File: src/rtl/decode.sv
// Decode stage: instruction field split, 19x19 register file, control decode and ID/EX register.
// Optional macro DECODE_BYPASS_EN forwards a same-cycle writeback to the register read ports.
module decode (
    input  logic        clk,
    input  logic        reset,
    input  logic        RegWriteW,
    input  logic [19:0] InstrD,
    input  logic [18:0] ResultW,
    input  logic [14:0] PCD,
    input  logic [4:0]  RdW,
    output logic        RegWriteE,
    output logic        MemWriteE,
    output logic        JumpE,
    output logic        BranchE,
    output logic        ALUSrcE,
    output logic [1:0]  ResultSrcE,
    output logic [2:0]  ALUControlE,
    output logic [18:0] RD1E,
    output logic [18:0] RD2E,
    output logic [18:0] ImmExtE,
    output logic [14:0] PCE,
    output logic [4:0]  RDE
);

    typedef enum logic [1:0] {
        T_RALU = 2'b00,
        T_IALU = 2'b01,
        T_MEM  = 2'b10,
        T_JAL  = 2'b11
    } instr_type_t;

    instr_type_t w_type;
    logic [2:0]  w_funct;
    logic [4:0]  w_rd, w_rs1, w_rs2, w_a2;
    logic        w_wr_en;
    logic [18:0] w_rd1, w_rd2, w_imm;
    logic        w_regwrite, w_memwrite, w_jump, w_branch, w_alusrc;
    logic [1:0]  w_resultsrc;
    logic [2:0]  w_aluctrl;

    logic [18:0] r_regs [1:18];

    assign w_type  = instr_type_t'(InstrD[4:3]);
    assign w_funct = InstrD[2:0];
    assign w_rd    = InstrD[9:5];
    assign w_rs1   = InstrD[14:10];
    assign w_rs2   = InstrD[19:15];
    assign w_a2    = (w_type == T_RALU) ? w_rs2 : w_rd;
    assign w_wr_en = RegWriteW && (RdW != 5'd0) && (RdW < 5'd19);

    always_ff @(posedge clk or negedge reset) begin
        if (!reset) begin
            for (int unsigned i = 1; i <= 18; i++) r_regs[i] <= '0;
        end else if (w_wr_en) begin
            r_regs[RdW] <= ResultW;
        end
    end

    // r0 and addresses 19..31 are hardwired to zero
    always_comb begin
        w_rd1 = '0;
        if (w_rs1 != 5'd0 && w_rs1 < 5'd19) w_rd1 = r_regs[w_rs1];
`ifdef DECODE_BYPASS_EN
        if (w_wr_en && w_rs1 == RdW) w_rd1 = ResultW;
`endif
    end

    always_comb begin
        w_rd2 = '0;
        if (w_a2 != 5'd0 && w_a2 < 5'd19) w_rd2 = r_regs[w_a2];
`ifdef DECODE_BYPASS_EN
        if (w_wr_en && w_a2 == RdW) w_rd2 = ResultW;
`endif
    end

    always_comb begin
        w_regwrite  = 1'b0;
        w_memwrite  = 1'b0;
        w_jump      = 1'b0;
        w_branch    = 1'b0;
        w_alusrc    = 1'b0;
        w_resultsrc = 2'b00;
        w_aluctrl   = 3'b000;
        case (w_type)
            T_RALU: begin
                w_regwrite = 1'b1;
                w_aluctrl  = w_funct;
            end
            T_IALU: begin
                w_regwrite = 1'b1;
                w_alusrc   = 1'b1;
                if (w_funct == 3'b111) w_resultsrc = 2'b01;
                else                   w_aluctrl   = w_funct;
            end
            T_MEM: begin
                if (w_funct == 3'b000) begin
                    w_memwrite = 1'b1;
                    w_alusrc   = 1'b1;
                end else if (w_funct == 3'b001) begin
                    w_branch  = 1'b1;
                    w_aluctrl = 3'b001;
                end
            end
            T_JAL: begin
                w_jump      = 1'b1;
                w_regwrite  = 1'b1;
                w_resultsrc = 2'b10;
            end
            default: ;
        endcase
    end

    assign w_imm = (w_type == T_JAL) ? {{9{InstrD[19]}}, InstrD[19:10]}
                                     : {{14{InstrD[19]}}, InstrD[19:15]};

    always_ff @(posedge clk or negedge reset) begin
        if (!reset) begin
            RegWriteE   <= 1'b0;
            MemWriteE   <= 1'b0;
            JumpE       <= 1'b0;
            BranchE     <= 1'b0;
            ALUSrcE     <= 1'b0;
            ResultSrcE  <= '0;
            ALUControlE <= '0;
            RD1E        <= '0;
            RD2E        <= '0;
            ImmExtE     <= '0;
            PCE         <= '0;
            RDE         <= '0;
        end else begin
            RegWriteE   <= w_regwrite;
            MemWriteE   <= w_memwrite;
            JumpE       <= w_jump;
            BranchE     <= w_branch;
            ALUSrcE     <= w_alusrc;
            ResultSrcE  <= w_resultsrc;
            ALUControlE <= w_aluctrl;
            RD1E        <= w_rd1;
            RD2E        <= w_rd2;
            ImmExtE     <= w_imm;
            PCE         <= PCD;
            RDE         <= w_rd;
        end
    end

endmodule

File: config.mk
export PLATFORM = asap7
export DESIGN_NAME = decode
export DESIGN_NICKNAME = d
export VERILOG_FILES = /design/src/rtl/decode.sv
export SDC_FILE = /design/constraint.sdc
export NUM_CORES = 1
export LEC_CHECK = 0
export ABC_AREA = 1
export BUFFER_PORTS_ARGS = -buffer_cell BUFx2_ASAP7_75t_R
export CAP_MARGIN = 25
export CORE_UTILIZATION = 40
export CORNER = TC
export CTS_BUF_LIST = BUFx4_ASAP7_75t_R
export DETAILED_ROUTE_END_ITERATION = 12
export MAX_ROUTING_LAYER = M5
export SYNTH_ARGS = -nofsm -noshare
export SYNTH_HDL_FRONTEND = slang
export SYNTH_SLANG_ARGS = --single-unit
export TNS_END_PERCENT = 5
File: constraint.sdc
# times in ps, capacitances in fF
create_clock -name clk -period 360 [get_ports clk]
set_input_delay 72 -clock clk [delete_from_list [all_inputs] [get_ports clk]]
set_output_delay 72 -clock clk [all_outputs]
set_load 2 [all_outputs]
======== Word-level counts from Yosys, hierarchy flattened ========
Cells that the tools add are included.
W data, S select, Z words.
word-level totals
  output and inout port bits .............. 87
  word-level logic and storage cells ...... 83
  bits in registers ....................... 420
  input port bits ......................... 62
operators by class
  eq/ne operators ......................... 5
  reduce and logical (&&, ||, !) cells .... 11
  bitwise gates (word level) .............. 3
  muxes and demuxes ....................... 27
  order comparisons ....................... 7
operator list
  cell                  number
  $bwmux W342           1
  $bmux W19 S5          2
  $mux W19              7
  $demux W19 S5         1
  $ge A6 B6 Y1 const B  3
  $not A5 Y6            3
  $lt A5 B5 Y1 const B  3
  $reduce_bool A5 Y1    3
  $mux W1               10
  $mux W9               1
  $pmux W3 S3           1
  $lt A6 B1 Y1 const B  1
  $logic_and A1 B1 Y1   5
  $mux W5               1
  $eq A2 B2 Y1 const B  2
  $pmux W2 S2           1
  $eq A3 B1 Y1 const B  1
  $eq A3 B3 Y1 const B  1
  $logic_not A3 Y1      1
  $mux W3               1
  $reduce_or A3 Y1      1
  $eq A2 B1 Y1 const B  1
  $logic_not A2 Y1      1
  $pmux W1 S2           1

======== Logic depth before layout (Yosys ltp) ========
Gate-level depths: netlist of the first run.
  depth after elaboration ................. 7
  mapped depth ............................ 12
  mapped depth without buffers ............ 10

======== Worst setup path after synthesis of the first run ========
OpenSTA, ideal clock, no wires.
  path type ............................... input to register
  start ................................... input InstrD[3]
  end ..................................... register RD2E[11]
  arrival time ............................ 302.7 ps
  cell stages on the path ................. 11
  path slack .............................. 29.0 ps
  data required time ...................... 331.7 ps
  path buffers ............................ 2
  setup time .............................. 28.3 ps
  path through ............................ INVx2 -> NAND2x2 -> NAND2x1 -> OAI21x1 -> NOR2x1 -> BUFx3 -> BUFx2 -> OAI21x1 -> NAND2x1 -> AOI21x1 -> OAI21x1
between the ends
  cells in the longest elaborated chain, start to end .. 7
  elaborated cells between the ends (all ways) .. 10
  those cells by class .................... order compare: 1; mux: 5; bitwise: 1; reduce/logical: 3
ends and longest elaborated chain
  element                                      RTL line  source
  start: declaration                           7         input logic [19:0] InstrD,
  $logic_not A2 Y1 (*)                         48        assign w_a2 = (w_type == T_RALU) ? w_rs2 : w_rd;
  $mux W5 (*)                                  48
  $not A5 Y6 (not written as such)             70        if (w_a2 != 5'd0 && w_a2 < 5'd19) w_rd2 = r_regs[w_a2];
  $bmux W19 S5                                 70
  $mux W19 (not written as such) (2 in a row)  70
  $mux W19 (*)                                 70
  named net w_rd2[11]                          36        logic [18:0] w_rd1, w_rd2, w_imm;
  end signal: assignment                       139       RD2E <= w_rd2;
  end: declaration                             19        output logic [18:0] RD2E,
The timed path passes the listed nets; every way through them passes the cells marked *. The select of a mux whose other input is x is not followed.
A chain may end at the register's enable or synchronous reset.

======== Final worst setup path of the first run ========
  start ................................... register, netlist name ImmExtE[9]
  end ..................................... output ImmExtE[18]
RTL lines
  element           RTL line  source
  end: declaration  20        output logic [18:0] ImmExtE,
No word-level cell between the ends.

==> results of run 1 <==
[kinds of logic after synthesis]
kind of cell / count (synthesis) / share of synthesized area
other: 1 / 0.0001090
DFF: 419 / 0.3958
and+or+nand+nor: 957 / 0.2134
AOI/OAI and AO/OA: 1181 / 0.2996
buffers and inverters: 633 / 0.09118
[synth_stat cells, types with 9 or more instances]
| master | instances |
|---|---|
| AO21x1_ASAP7_75t_R | 600 |
| NAND3x1_ASAP7_75t_R | 20 |
| AND3x1_ASAP7_75t_R | 42 |
| BUFx3_ASAP7_75t_R | 9 |
| OR3x1_ASAP7_75t_R | 228 |
| BUFx2_ASAP7_75t_R | 290 |
| AO32x1_ASAP7_75t_R | 15 |
| NAND2x1_ASAP7_75t_R | 426 |
| DFFASRHQNx1_ASAP7_75t_R | 419 |
| NOR2x1_ASAP7_75t_R | 215 |
| INVx1_ASAP7_75t_R | 331 |
| OA21x2_ASAP7_75t_R | 21 |
| AND2x2_ASAP7_75t_R | 13 |
| OAI21x1_ASAP7_75t_R | 289 |
| AOI21x1_ASAP7_75t_R | 228 |
| OA211x2_ASAP7_75t_R | 18 |
[layout make-up]
| cell class | instances | area share |
|---|---|---|
| flip-flops and latches | 419 | 0.3448 |
| clock buffers | 119 | 0.02636 |
| clock inverters | 12 | 0.001583 |
| well taps | 293 | 0.01855 |
| multi-input cells | 2138 | 0.4469 |
| repair buffers | 441 | 0.08970 |
| tie cells | 419 | 0.03978 |
| inverters | 334 | 0.03232 |
[per-layer routing]
layer	global-route usage	share of wire	up-vias
M1	-	-	11400
M2	0.2932	0.36	18260
M3	0.2583	0.50	2190
M4	0.02517	0.11	221
M5	0.02090	0.024	0
M6	-	0	0
M7	-	0	-
[worst register-to-register path: cells and delay by family (launching register included)]
family             cells  stage delay (ps)
and+or+nand+nor        2               34
DFF                    1               73
AOI/OAI and AO/OA      5              102
[through the flow]
step | util | total power [uW]
6_report | 0.4608 | 4523
5_1_grt | 0.4608 | 4678
4_1_cts | 0.4608 | 4522
3_5_place_dp | 0.4402 | 3401
3_3_place_gp | 0.4402 | 3395
2_1_floorplan | - | 3100
[sequential cells by signal (all words and copies together) (netlist names), 3 cells and up]
signal	count
PCE	15
RD1E	19
RD2E	19
ALUControlE	3
ImmExtE	10
r_regs	342
RDE	5
[worst max path at each step]
stage,endpoint,slack (ps),depth (start not counted)
2_1_floorplan,RD2E[11],29,11
3_3_place_gp,RD2E[0],-13,11
3_5_place_dp,RD2E[0],-16,11
4_1_cts,ImmExtE[18],48,2
5_1_grt,ImmExtE[18],38,2
6_report,ImmExtE[18],57,2
[repair_timing]
item | in CTS | in global routing
setup buffers | 0 | 0
hold endpoints to repair | 207 | 1
hold buffers | 104 | 1
[where the power goes]
group | internal, uW | switching [uW] | total, uW
clock network | 592 | 530 | 1120
registers | 1620 | 279 | 1900
logic | 661 | 836 | 1500
total | 2880 | 1650 | 4520
==> impl_table.tex, run 1 <==
\begin{tabular}{lr}
\hline
Metric & Value \\
\hline
\multicolumn{2}{l}{\textbf{Run status}} \\
\quad Run status & complete, no violations \\
\multicolumn{2}{l}{\textbf{Synth}} \\
\quad Commonest register cell after synthesis & DFFASRHQNx1\_ASAP7\_75t\_R \\
\quad Share of synthesized area occupied by flip-flops and latches & 0.3958 \\
\quad Count of yosys warnings during synthesis & 1 \\
\quad Number of distinct library cell variants in the gate-level netlist after synthesis & 26 \\
\quad Top cells by area in the synthesized netlist & DFFASRHQNx1\_ASAP7\_75t\_R (40\%), AO21x1\_ASAP7\_75t\_R (13\%), NAND2x1\_ASAP7\_75t\_R (9.3\%), OAI21x1\_ASAP7\_75t\_R (8.4\%), AOI21x1\_ASAP7\_75t\_R (6.6\%) \\
\quad Fraction of synthesis flops using an asynchronous set or reset pin & 1.000 \\
\quad Post-synthesis instance area & 401.3 um2 \\
\quad Cell type with the largest total area after synthesis & DFFASRHQNx1\_ASAP7\_75t\_R \\
\quad Number of instances in the synthesized netlist & 3,191 \\
\quad Area share of the largest cell type after synthesis & 0.3958 \\
\quad Mean area per synthesized cell & 0.1258 um2 \\
\quad Count of state elements after synthesis & 419 \\
\multicolumn{2}{l}{\textbf{Worst hold path}} \\
\quad Worst Hold End & r\_regs[50] \\
\quad Startpoint of the tightest hold check path & ResultW[12] \\
\quad Worst min-delay path class & in2reg \\
\quad Number of cells on the worst hold path & 3 \\
\multicolumn{2}{l}{\textbf{Worst setup path}} \\
\quad Buffers plus inverters on the worst setup path & 2 \\
\quad Required @ worst endpoint & 288 ps \\
\quad Setup slack of the most critical reg-to-reg path & 122 ps \\
\quad Reg-to-reg critical path endpoint & RD1E[1] \\
\quad Top fanout value on the critical path & 10 \\
\quad Worst setup path class & reg2out \\
\quad Slowest-stage cell, CP & DFFASRHQNx1\_ASAP7\_75t\_R \\
\quad Worst path arrival time & 231 ps \\
\quad Type of origin of the critical path & register \\
\quad Worst reg2reg path depth & 7 \\
\quad Slowest stage delay, CP & 56 ps \\
\quad Cells along the critical path & INVx1 -> BUFx2 \\
\quad Delay-heaviest family, CP & buffers and inverters \\
\quad Element type at the critical path end & output port \\
\quad Critical Path Start & ImmExtE[9] \\
\quad Source of the worst register-to-register timing path & r\_regs[58] \\
\multicolumn{2}{l}{\textbf{Pwr}} \\
\quad Power Dens Cells & 9818 mW/mm2 \\
\quad Total leakage power & 0.3028 uW \\
\quad Max rail drop VDD & 4.118 mV \\
\multicolumn{2}{l}{\textbf{Drt}} \\
\quad Drt total wl & 11.82 mm \\
\quad Number of design rule violations left after detail routing & 0 \\
\quad Post-route ant nets & 0 \\
\quad Detail Route M4 WL & 1.254 mm \\
\quad Pre-Repair DR Iteration Count & 4 \\
\quad Routed length on M2 & 4.311 mm \\
\quad Drt wl/cell & 2.832 um \\
\quad Number of DRC violations after detailed-routing iteration 0 & 656 \\
\quad Post-detailed-route via-to-cell ratio & 7.681 \\
\quad WL M3 & 5.970 mm \\
\quad Total number of vias & 32.07k \\
\multicolumn{2}{l}{\textbf{STA}} \\
\quad Fin Hold WS & 12.53 ps \\
\quad Minimum clock period & 303.0 ps \\
\quad Final total negative setup slack & 0 ps \\
\quad Ratio of final minimum period to clock period & 0.8418 \\
\quad Rel. slew slack & 0.4704 \\
\quad Setup repair after global routing missed its margin & false \\
\quad Setup Viol. Count Final & 0 \\
\quad Final hold violations & 0 \\
\quad Post-route setup slack & 56.97 ps \\
\quad Final worst clock skew & 9.053 ps \\
\quad Fin. max-slew vios & 0 \\
\quad Maximum frequency from static timing analysis & 3.300 GHz \\
\quad Measured slew at the worst slew-check pin & 169.5 ps \\
\multicolumn{2}{l}{\textbf{Clocking}} \\
\quad Total CTS buffers & 77 \\
\quad Clock-pin slew of the registers on the worst-case setup and hold paths & 20 ps \\
\quad Max Root-Sink Buffers & 3 \\
\quad Clock network latency to the later pin of the worst-skew pair & 111 ps \\
\quad Maximum level of the CTS H-tree & 3 \\
\quad TritonCTS clock tree & done \\
\quad Number of clock sinks seen by CTS & 419 \\
\quad Root Buffer & BUFx4\_ASAP7\_75t\_R \\
\multicolumn{2}{l}{\textbf{Placed design}} \\
\quad Worst setup timing slack at the placement stage & -15.70 ps \\
\quad Port-buffer cells & 148 \\
\quad Cell area after placement & 440.0 um2 \\
\quad RePlAce Congestion & 0.6512 \\
\quad Total half-perimeter wirelength after legalization and detailed placement & 8.018 mm \\
\quad Total placed cells including tap cells & 3,939 \\
\multicolumn{2}{l}{\textbf{Floorplanning}} \\
\quad Effective utilization at floorplan & 0.4015 \\
\quad Height of the die & 33.68 um \\
\quad Std-Cell Core Area & 999.6 um2 \\
\quad Placement row count & 117 \\
\quad Die boundary width & 33.68 um \\
\quad I/O pin cnt & 149 \\
\quad Die ar. & 0.001134 mm2 \\
\multicolumn{2}{l}{\textbf{Final layout}} \\
\quad Area delta synth->final & 14.78\% \\
\quad Total non-filler cell area in the finished layout & 460.7 um2 \\
\quad Fraction of layout instances using a drive strength above 1 & 0.1643 \\
\quad Antenna Diode Count & 0 \\
\quad FILL cells & 5,364 \\
\quad Post-route non-filler standard cell count & 4,175 \\
\quad Combined area of the multi-input logic cells & 205.9 um2 \\
\quad NumNets Final & 3,892 \\
\quad Most common library cell in the layout ignoring fill and taps & AO21x1\_ASAP7\_75t\_R \\
\quad Register cell area after layout & 158.8 um2 \\
\quad Leading cell types in the layout, fill and taps excluded & AO21x1\_ASAP7\_75t\_R (600), NAND2x1\_ASAP7\_75t\_R (426), DFFASRHQNx1\_ASAP7\_75t\_R (419), TIEHIx1\_ASAP7\_75t\_R (419), INVx1\_ASAP7\_75t\_R (322) \\
\multicolumn{2}{l}{\textbf{Run}} \\
\quad Number of max-capacitance violations reported & 0 \\
\multicolumn{2}{l}{\textbf{GRT}} \\
\quad Overall track demand over capacity in global routing & 0.1600 \\
\quad Number of global-route vias before repair & 28.04k \\
\quad Pin count of the biggest net entering global routing & 93 \\
\quad Global-route congestion overflow total & 0 \\
\quad First-pass GRT wire length & 17.34 mm \\
\hline
\end{tabular}
Power figures use the tool's default switching activity.
==> run 2, diff against run 1 <==
==> constraint.sdc (replaced) <==
# times in ps, capacitances in fF
create_clock -name clk -period 280 [get_ports clk]
set_input_delay 56 -clock clk [delete_from_list [all_inputs] [get_ports clk]]
set_output_delay 56 -clock clk [all_outputs]
set_load 2 [all_outputs]
==> run 2 against run 1 <==
Compared with the run above: the flow now finishes with violations (negative setup slack); clock power up 33%; die area unchanged; utilization up 1.5 points; non-clock buffer count up 129; final cell count up 3.4%; critical path type unchanged; largest cell class unchanged; highest routed layer unchanged.
==> impl_table.tex, run 2 (synthesized netlist as in run 1, its figures left out) <==
\begin{tabular}{lr}
\hline
Metric & Value \\
\hline
\multicolumn{2}{l}{\textbf{Run status}} \\
\quad Run status & finished with violations \\
\quad Failing checks & negative setup slack \\
\multicolumn{2}{l}{\textbf{Final layout}} \\
\quad Combined area of the multi-input logic cells & 205.9 um2 \\
\quad Fraction of layout instances using a drive strength above 1 & 0.1939 \\
\quad Registers with the most flip-flops & r\_regs x342, RD1E x19, RD2E x19 \\
\quad FILL cells & 5,405 \\
\quad Flip-flop count of the largest register after layout & 342 \\
\quad Antenna Diode Count & 0 \\
\quad Most common library cell in the layout ignoring fill and taps & AO21x1\_ASAP7\_75t\_R \\
\quad Register cell area after layout & 158.8 um2 \\
\quad Leading cell types in the layout, fill and taps excluded & AO21x1\_ASAP7\_75t\_R (600), NAND2x1\_ASAP7\_75t\_R (426), DFFASRHQNx1\_ASAP7\_75t\_R (419), TIEHIx1\_ASAP7\_75t\_R (419), INVx1\_ASAP7\_75t\_R (321) \\
\quad Area delta synth->final & 18.41\% \\
\quad Register with the most flip-flops & r\_regs \\
\quad NumNets Final & 4,024 \\
\multicolumn{2}{l}{\textbf{Worst setup path}} \\
\quad Worst setup path class & reg2out \\
\quad Slowest-stage cell, CP & DFFASRHQNx1\_ASAP7\_75t\_R \\
\quad Type of origin of the critical path & register \\
\quad Top fanout value on the critical path & 1 \\
\quad Element type at the critical path end & output port \\
\quad Cells along the critical path & INVx1 -> BUFx3 \\
\quad Slowest stage delay, CP & 83 ps \\
\quad Worst path arrival time & 240 ps \\
\quad Required @ worst endpoint & 224 ps \\
\multicolumn{2}{l}{\textbf{Run}} \\
\quad Number of max-capacitance violations reported & 0 \\
\multicolumn{2}{l}{\textbf{STA}} \\
\quad Maximum frequency from static timing analysis & 3.374 GHz \\
\quad Minimum clock period & 296.4 ps \\
\quad Measured slew at the worst slew-check pin & 232.0 ps \\
\quad Setup Viol. Count Final & 6 \\
\quad Fin. max-slew vios & 0 \\
\quad Final worst clock skew & 6.414 ps \\
\quad Final total negative setup slack & -33.84 ps \\
\quad Post-route setup slack & -16.36 ps \\
\quad Rel. slew slack & 0.2751 \\
\quad Final hold violations & 0 \\
\quad Ratio of final minimum period to clock period & 1.058 \\
\quad Fin Hold WS & 11.12 ps \\
\quad Setup repair after global routing missed its margin & true \\
\multicolumn{2}{l}{\textbf{GRT}} \\
\quad Number of global-route vias before repair & 28.74k \\
\quad Overall track demand over capacity in global routing & 0.1702 \\
\quad First-pass GRT wire length & 18.19 mm \\
\quad Global-route congestion overflow total & 0 \\
\quad Pin count of the biggest net entering global routing & 93 \\
\multicolumn{2}{l}{\textbf{Drt}} \\
\quad Drt total wl & 12.59 mm \\
\quad Detail Route M4 WL & 1.674 mm \\
\quad Pre-Repair DR Iteration Count & 4 \\
\quad WL M3 & 6.068 mm \\
\quad Post-detailed-route via-to-cell ratio & 7.724 \\
\quad Post-route ant nets & 0 \\
\quad Total number of vias & 33.33k \\
\quad Number of DRC violations after detailed-routing iteration 0 & 762 \\
\quad Routed length on M2 & 4.468 mm \\
\quad Number of design rule violations left after detail routing & 0 \\
\quad Drt wl/cell & 2.919 um \\
\multicolumn{2}{l}{\textbf{Worst hold path}} \\
\quad Worst min-delay path class & in2reg \\
\multicolumn{2}{l}{\textbf{Floorplanning}} \\
\quad I/O pin cnt & 149 \\
\quad Placement row count & 117 \\
\quad Effective utilization at floorplan & 0.4015 \\
\quad Height of the die & 33.68 um \\
\quad Std-Cell Core Area & 999.6 um2 \\
\quad Die boundary width & 33.68 um \\
\quad Die ar. & 0.001134 mm2 \\
\multicolumn{2}{l}{\textbf{Clocking}} \\
\quad Maximum level of the CTS H-tree & 3 \\
\quad TritonCTS clock tree & done \\
\quad Number of clock sinks seen by CTS & 419 \\
\quad Total CTS buffers & 80 \\
\quad Max Root-Sink Buffers & 3 \\
\quad Root Buffer & BUFx4\_ASAP7\_75t\_R \\
\quad Clock-pin slew of the registers on the worst-case setup and hold paths & 20 ps \\
\quad Clock network latency to the later pin of the worst-skew pair & 112 ps \\
\multicolumn{2}{l}{\textbf{Pwr}} \\
\quad Max rail drop VDD & 5.731 mV \\
\quad Power Dens Cells & 12,490 mW/mm2 \\
\quad Total leakage power & 0.3260 uW \\
\multicolumn{2}{l}{\textbf{Placed design}} \\
\quad Port-buffer cells & 148 \\
\quad RePlAce Congestion & 0.6644 \\
\quad Total half-perimeter wirelength after legalization and detailed placement & 8.773 mm \\
\hline
\end{tabular}
-- run 2: cell count changes in the layout (fill, tap and decap cells not counted), sizes merged --
cell	delta
BUF	+129
INV	+11
-- run 2: final timing paths --
path | start | to | slack [ps] | cells past startpoint
max | RD2E[11] | RD2E[11] | -16 | 2
min | PCD[10] | PCE[10] | 11 | 5
max reg2reg | r_regs[68] | RD1E[11] | 44 | 7
min reg2reg | r_regs[220] | r_regs[220] | 69 | 2
max in group asynchronous | reset | r_regs[177] | 166 | 5
min in group asynchronous | reset | RD2E[9] | 26 | 5
-- run 2: what timing repair did --
item / CTS / global route
gates resized for setup: 12 / 9
setup buffers: 0 / 0
hold endpoints to repair: 291 / 3
hold buffers: 148 / 1
endpoints found under the setup margin: 21 / 30
-- run 2: critical path: cells and delay by family, from the launching register on --
kind	cells	cell delay, ps
flip-flops	1	83
buffers and inverters	2	41
-- run 2: cell type report --
class,count,area share
multi-input combinational,2138,0.4333
tap,293,0.01798
tie,419,0.03857
inverter,334,0.03175
sequential,419,0.3342
timing repair buffer,570,0.1158
clock buffer,119,0.02556
clock inverter,23,0.002823
-- run 2: power by group --
part | switching, uW | total, uW | leakage, uW | internal, uW
sequential | 363 | 2450 | 0.0780 | 2090
clock | 719 | 1490 | 0.0154 | 769
combinational | 1100 | 1990 | 0.233 | 891
-- run 2: per-layer routing --
layer  GRT usage  share of wire
M3        0.2620           0.48
M2        0.3140           0.35
M7             -              0
M4       0.03628           0.13
M5       0.02719          0.030
M6             -              0
-- run 2: per-stage QoR --
step	util	instances	total power (uW)	setup WS, ps	cell area (um2)
CTS	0.4752	4314	5916	-23.89	475.0
floorplan	-	3609	3992	-13.25	420.8
global placement	0.4507	4024	4413	-63.52	450.6
detailed placement	0.4507	4024	4421	-64.27	450.6
finish	0.4754	4315	5933	-16.36	475.2
global route	0.4754	4315	6123	-31.36	475.2
==> run 3, diff against run 2 <==
--- a/config.mk
+++ b/config.mk
@@ -8,11 +8,14 @@
 export ABC_AREA = 1
 export BUFFER_PORTS_ARGS = -buffer_cell BUFx2_ASAP7_75t_R
 export CAP_MARGIN = 25
+export CELL_PAD_IN_SITES_DETAIL_PLACEMENT = 1
+export CELL_PAD_IN_SITES_GLOBAL_PLACEMENT = 2
 export CORE_UTILIZATION = 40
 export CORNER = TC
 export CTS_BUF_LIST = BUFx4_ASAP7_75t_R
 export DETAILED_ROUTE_END_ITERATION = 12
 export MAX_ROUTING_LAYER = M5
+export PLACE_DENSITY = 0.81
 export SYNTH_ARGS = -nofsm -noshare
 export SYNTH_HDL_FRONTEND = slang
 export SYNTH_SLANG_ARGS = --single-unit
==> run 3 against run 2 <==
Compared with the run above: via count rose by 0.59%; critical path depth did not move; critical path type unchanged; worst setup slack improved by 1.9 ps; hold slack improved by 2.9 ps; routed wire length rose by 6.0%; largest cell class unchanged; global-route usage rose by 1.1 points; the flow still finishes with violations (negative setup slack); die area did not move; sequential share of layout area fell by 0.14 points; cell area rose by 0.42%; sequential power barely moved.
==> impl_table.tex, run 3 (synthesized netlist as in run 1, its figures left out) <==
\begin{tabular}{lr}
\hline
Metric & Value \\
\hline
\multicolumn{2}{l}{\textbf{Run status}} \\
\quad Run status & finished with violations \\
\quad Failing checks & negative setup slack \\
\multicolumn{2}{l}{\textbf{STA}} \\
\quad Final hold violations & 0 \\
\quad Maximum frequency from static timing analysis & 3.395 GHz \\
\quad Setup Viol. Count Final & 3 \\
\quad Final total negative setup slack & -25.10 ps \\
\quad Fin Hold WS & 14.03 ps \\
\quad Measured slew at the worst slew-check pin & 172.7 ps \\
\quad Rel. slew slack & 0.4604 \\
\quad Setup repair after global routing missed its margin & true \\
\quad Minimum clock period & 294.5 ps \\
\quad Final worst clock skew & 6.943 ps \\
\quad Fin. max-slew vios & 0 \\
\quad Ratio of final minimum period to clock period & 1.052 \\
\quad Post-route setup slack & -14.51 ps \\
\multicolumn{2}{l}{\textbf{Final layout}} \\
\quad Combined area of the multi-input logic cells & 205.9 um2 \\
\quad Post-route non-filler standard cell count & 4,328 \\
\quad Register cell area after layout & 158.8 um2 \\
\quad Leading cell types in the layout, fill and taps excluded & AO21x1\_ASAP7\_75t\_R (600), NAND2x1\_ASAP7\_75t\_R (426), DFFASRHQNx1\_ASAP7\_75t\_R (419), TIEHIx1\_ASAP7\_75t\_R (419), INVx1\_ASAP7\_75t\_R (319) \\
\quad NumNets Final & 4,050 \\
\quad Final core utilization & 0.4774 \\
\quad Flip-flop count of the largest register after layout & 342 \\
\quad Most common library cell in the layout ignoring fill and taps & AO21x1\_ASAP7\_75t\_R \\
\quad Area delta synth->final & 18.91\% \\
\quad Registers with the most flip-flops & r\_regs x342, RD1E x19, RD2E x19 \\
\quad FILL cells & 7,066 \\
\quad Register with the most flip-flops & r\_regs \\
\quad Antenna Diode Count & 0 \\
\quad Fraction of layout instances using a drive strength above 1 & 0.1970 \\
\multicolumn{2}{l}{\textbf{Worst setup path}} \\
\quad Worst reg2reg path depth & 7 \\
\quad Buffers plus inverters on the worst setup path & 2 \\
\quad Top fanout value on the critical path & 1 \\
\quad Slowest stage delay, CP & 77 ps \\
\quad Type of origin of the critical path & register \\
\quad Slowest-stage cell, CP & DFFASRHQNx1\_ASAP7\_75t\_R \\
\quad Critical Path Start & RD2E[12] \\
\quad Worst setup path class & reg2out \\
\quad Total number of cells along the worst setup path & 2 \\
\quad Delay-heaviest family, CP & flip-flops \\
\quad Required @ worst endpoint & 224 ps \\
\quad Cells along the critical path & INVx1 -> BUFx3 \\
\quad Worst path arrival time & 239 ps \\
\quad Element type at the critical path end & output port \\
\quad Source of the worst register-to-register timing path & r\_regs[193] \\
\multicolumn{2}{l}{\textbf{Pwr}} \\
\quad Total leakage power & 0.3296 uW \\
\quad Max rail drop VDD & 5.295 mV \\
\quad Power Dens Cells & 12,440 mW/mm2 \\
\multicolumn{2}{l}{\textbf{Placed design}} \\
\quad Port-buffer cells & 148 \\
\quad RePlAce Congestion & 0.6453 \\
\quad Worst setup timing slack at the placement stage & -68.37 ps \\
\quad Total half-perimeter wirelength after legalization and detailed placement & 9.361 mm \\
\quad Total placed cells including tap cells & 4,037 \\
\multicolumn{2}{l}{\textbf{GRT}} \\
\quad Pin count of the biggest net entering global routing & 64 \\
\quad First-pass GRT wire length & 19.32 mm \\
\quad Global-route congestion overflow total & 0 \\
\quad Number of global-route vias before repair & 29.99k \\
\quad Overall track demand over capacity in global routing & 0.1811 \\
\multicolumn{2}{l}{\textbf{Clocking}} \\
\quad Root Buffer & BUFx4\_ASAP7\_75t\_R \\
\quad TritonCTS clock tree & done \\
\quad Clock network latency to the later pin of the worst-skew pair & 114 ps \\
\quad Number of clock sinks seen by CTS & 419 \\
\quad Clock-pin slew of the registers on the worst-case setup and hold paths & 17 ps \\
\quad Max Root-Sink Buffers & 3 \\
\quad Total CTS buffers & 82 \\
\quad Maximum level of the CTS H-tree & 3 \\
\multicolumn{2}{l}{\textbf{Drt}} \\
\quad Drt total wl & 13.35 mm \\
\quad Number of design rule violations left after detail routing & 0 \\
\quad Drt wl/cell & 3.084 um \\
\quad Total number of vias & 33.53k \\
\quad Post-route ant nets & 0 \\
\quad Number of DRC violations after detailed-routing iteration 0 & 723 \\
\quad Pre-Repair DR Iteration Count & 4 \\
\quad Post-detailed-route via-to-cell ratio & 7.747 \\
\multicolumn{2}{l}{\textbf{Worst hold path}} \\
\quad Startpoint of the tightest hold check path & PCD[5] \\
\quad Worst min-delay path class & in2reg \\
\quad Number of cells on the worst hold path & 5 \\
\multicolumn{2}{l}{\textbf{Run}} \\
\quad Number of max-capacitance violations reported & 0 \\
\multicolumn{2}{l}{\textbf{Floorplanning}} \\
\quad Effective utilization at floorplan & 0.4015 \\
\quad Die boundary width & 33.68 um \\
\quad Std-Cell Core Area & 999.6 um2 \\
\quad Placement row count & 117 \\
\quad I/O pin cnt & 149 \\
\quad Die ar. & 0.001134 mm2 \\
\quad Height of the die & 33.68 um \\
\hline
\end{tabular}
==> run 3: per-layer routing <==
layer  GRT usage  vias up  wire (um)
M5       0.02256        0        294
M3        0.2910     2043       6744
M1             -    11710          -
M2        0.3352    19540       5024
M7             -        -          0
M4       0.02791      240       1285
M6             -        0          0
==> run 3: final timing paths <==
path / endpoint / slack (ps)
max in group asynchronous: r_regs[99] / 168
min in group asynchronous: r_regs[51] / 26
setup reg to reg: RD1E[3] / 45
hold reg to reg: r_regs[223] / 69
hold / removal: PCE[5] / 14
setup / recovery: RD2E[12] / -15
==> run 3: cell type report <==
cell class | count | area share
well taps | 293 | 0.01790
repair buffers | 594 | 0.1207
clock buffers | 120 | 0.02566
inverters | 334 | 0.03168
tie cells | 419 | 0.03840
clock inverters | 11 | 0.001344
multi-input cells | 2138 | 0.4315
flip-flops and latches | 419 | 0.3328
==> run 3: worst reg2reg max path, stage delays in order, from the launching register on <==
cell                     delay (ps)
DFFASRHQNx1_ASAP7_75t_R          75
AO21x1_ASAP7_75t_R               29
AO21x1_ASAP7_75t_R               24
NAND2x1_ASAP7_75t_R              13
OAI21x1_ASAP7_75t_R              12
NOR2x1_ASAP7_75t_R               20
OAI21x1_ASAP7_75t_R              21
OAI21x1_ASAP7_75t_R              18
==> run 3: repair_timing <==
action / 4_1_cts / 5_1_grt
endpoints found under the hold margin: 286 / 23
setup endpoints to repair: 23 / 39
hold buffers: 154 / 6
setup buffers: 0 / 0
==> run 3: metrics by stage <==
stage          total power, uW  cell area, um2
6_report                  5936           477.2
5_1_grt                   6141           477.2
4_1_cts                   5929           476.5
3_5_place_dp              4442           452.1
3_3_place_gp              4426           452.1
2_1_floorplan             3992           420.8
==> run 3: power breakdown <==
group          internal (uW)  total [uW]  leakage, uW  switching (uW)
combinational            900        2020        0.237            1120
clock                    765        1460       0.0149             697
sequential              2090        2460       0.0780             365
total                   3750        5940        0.330            2180
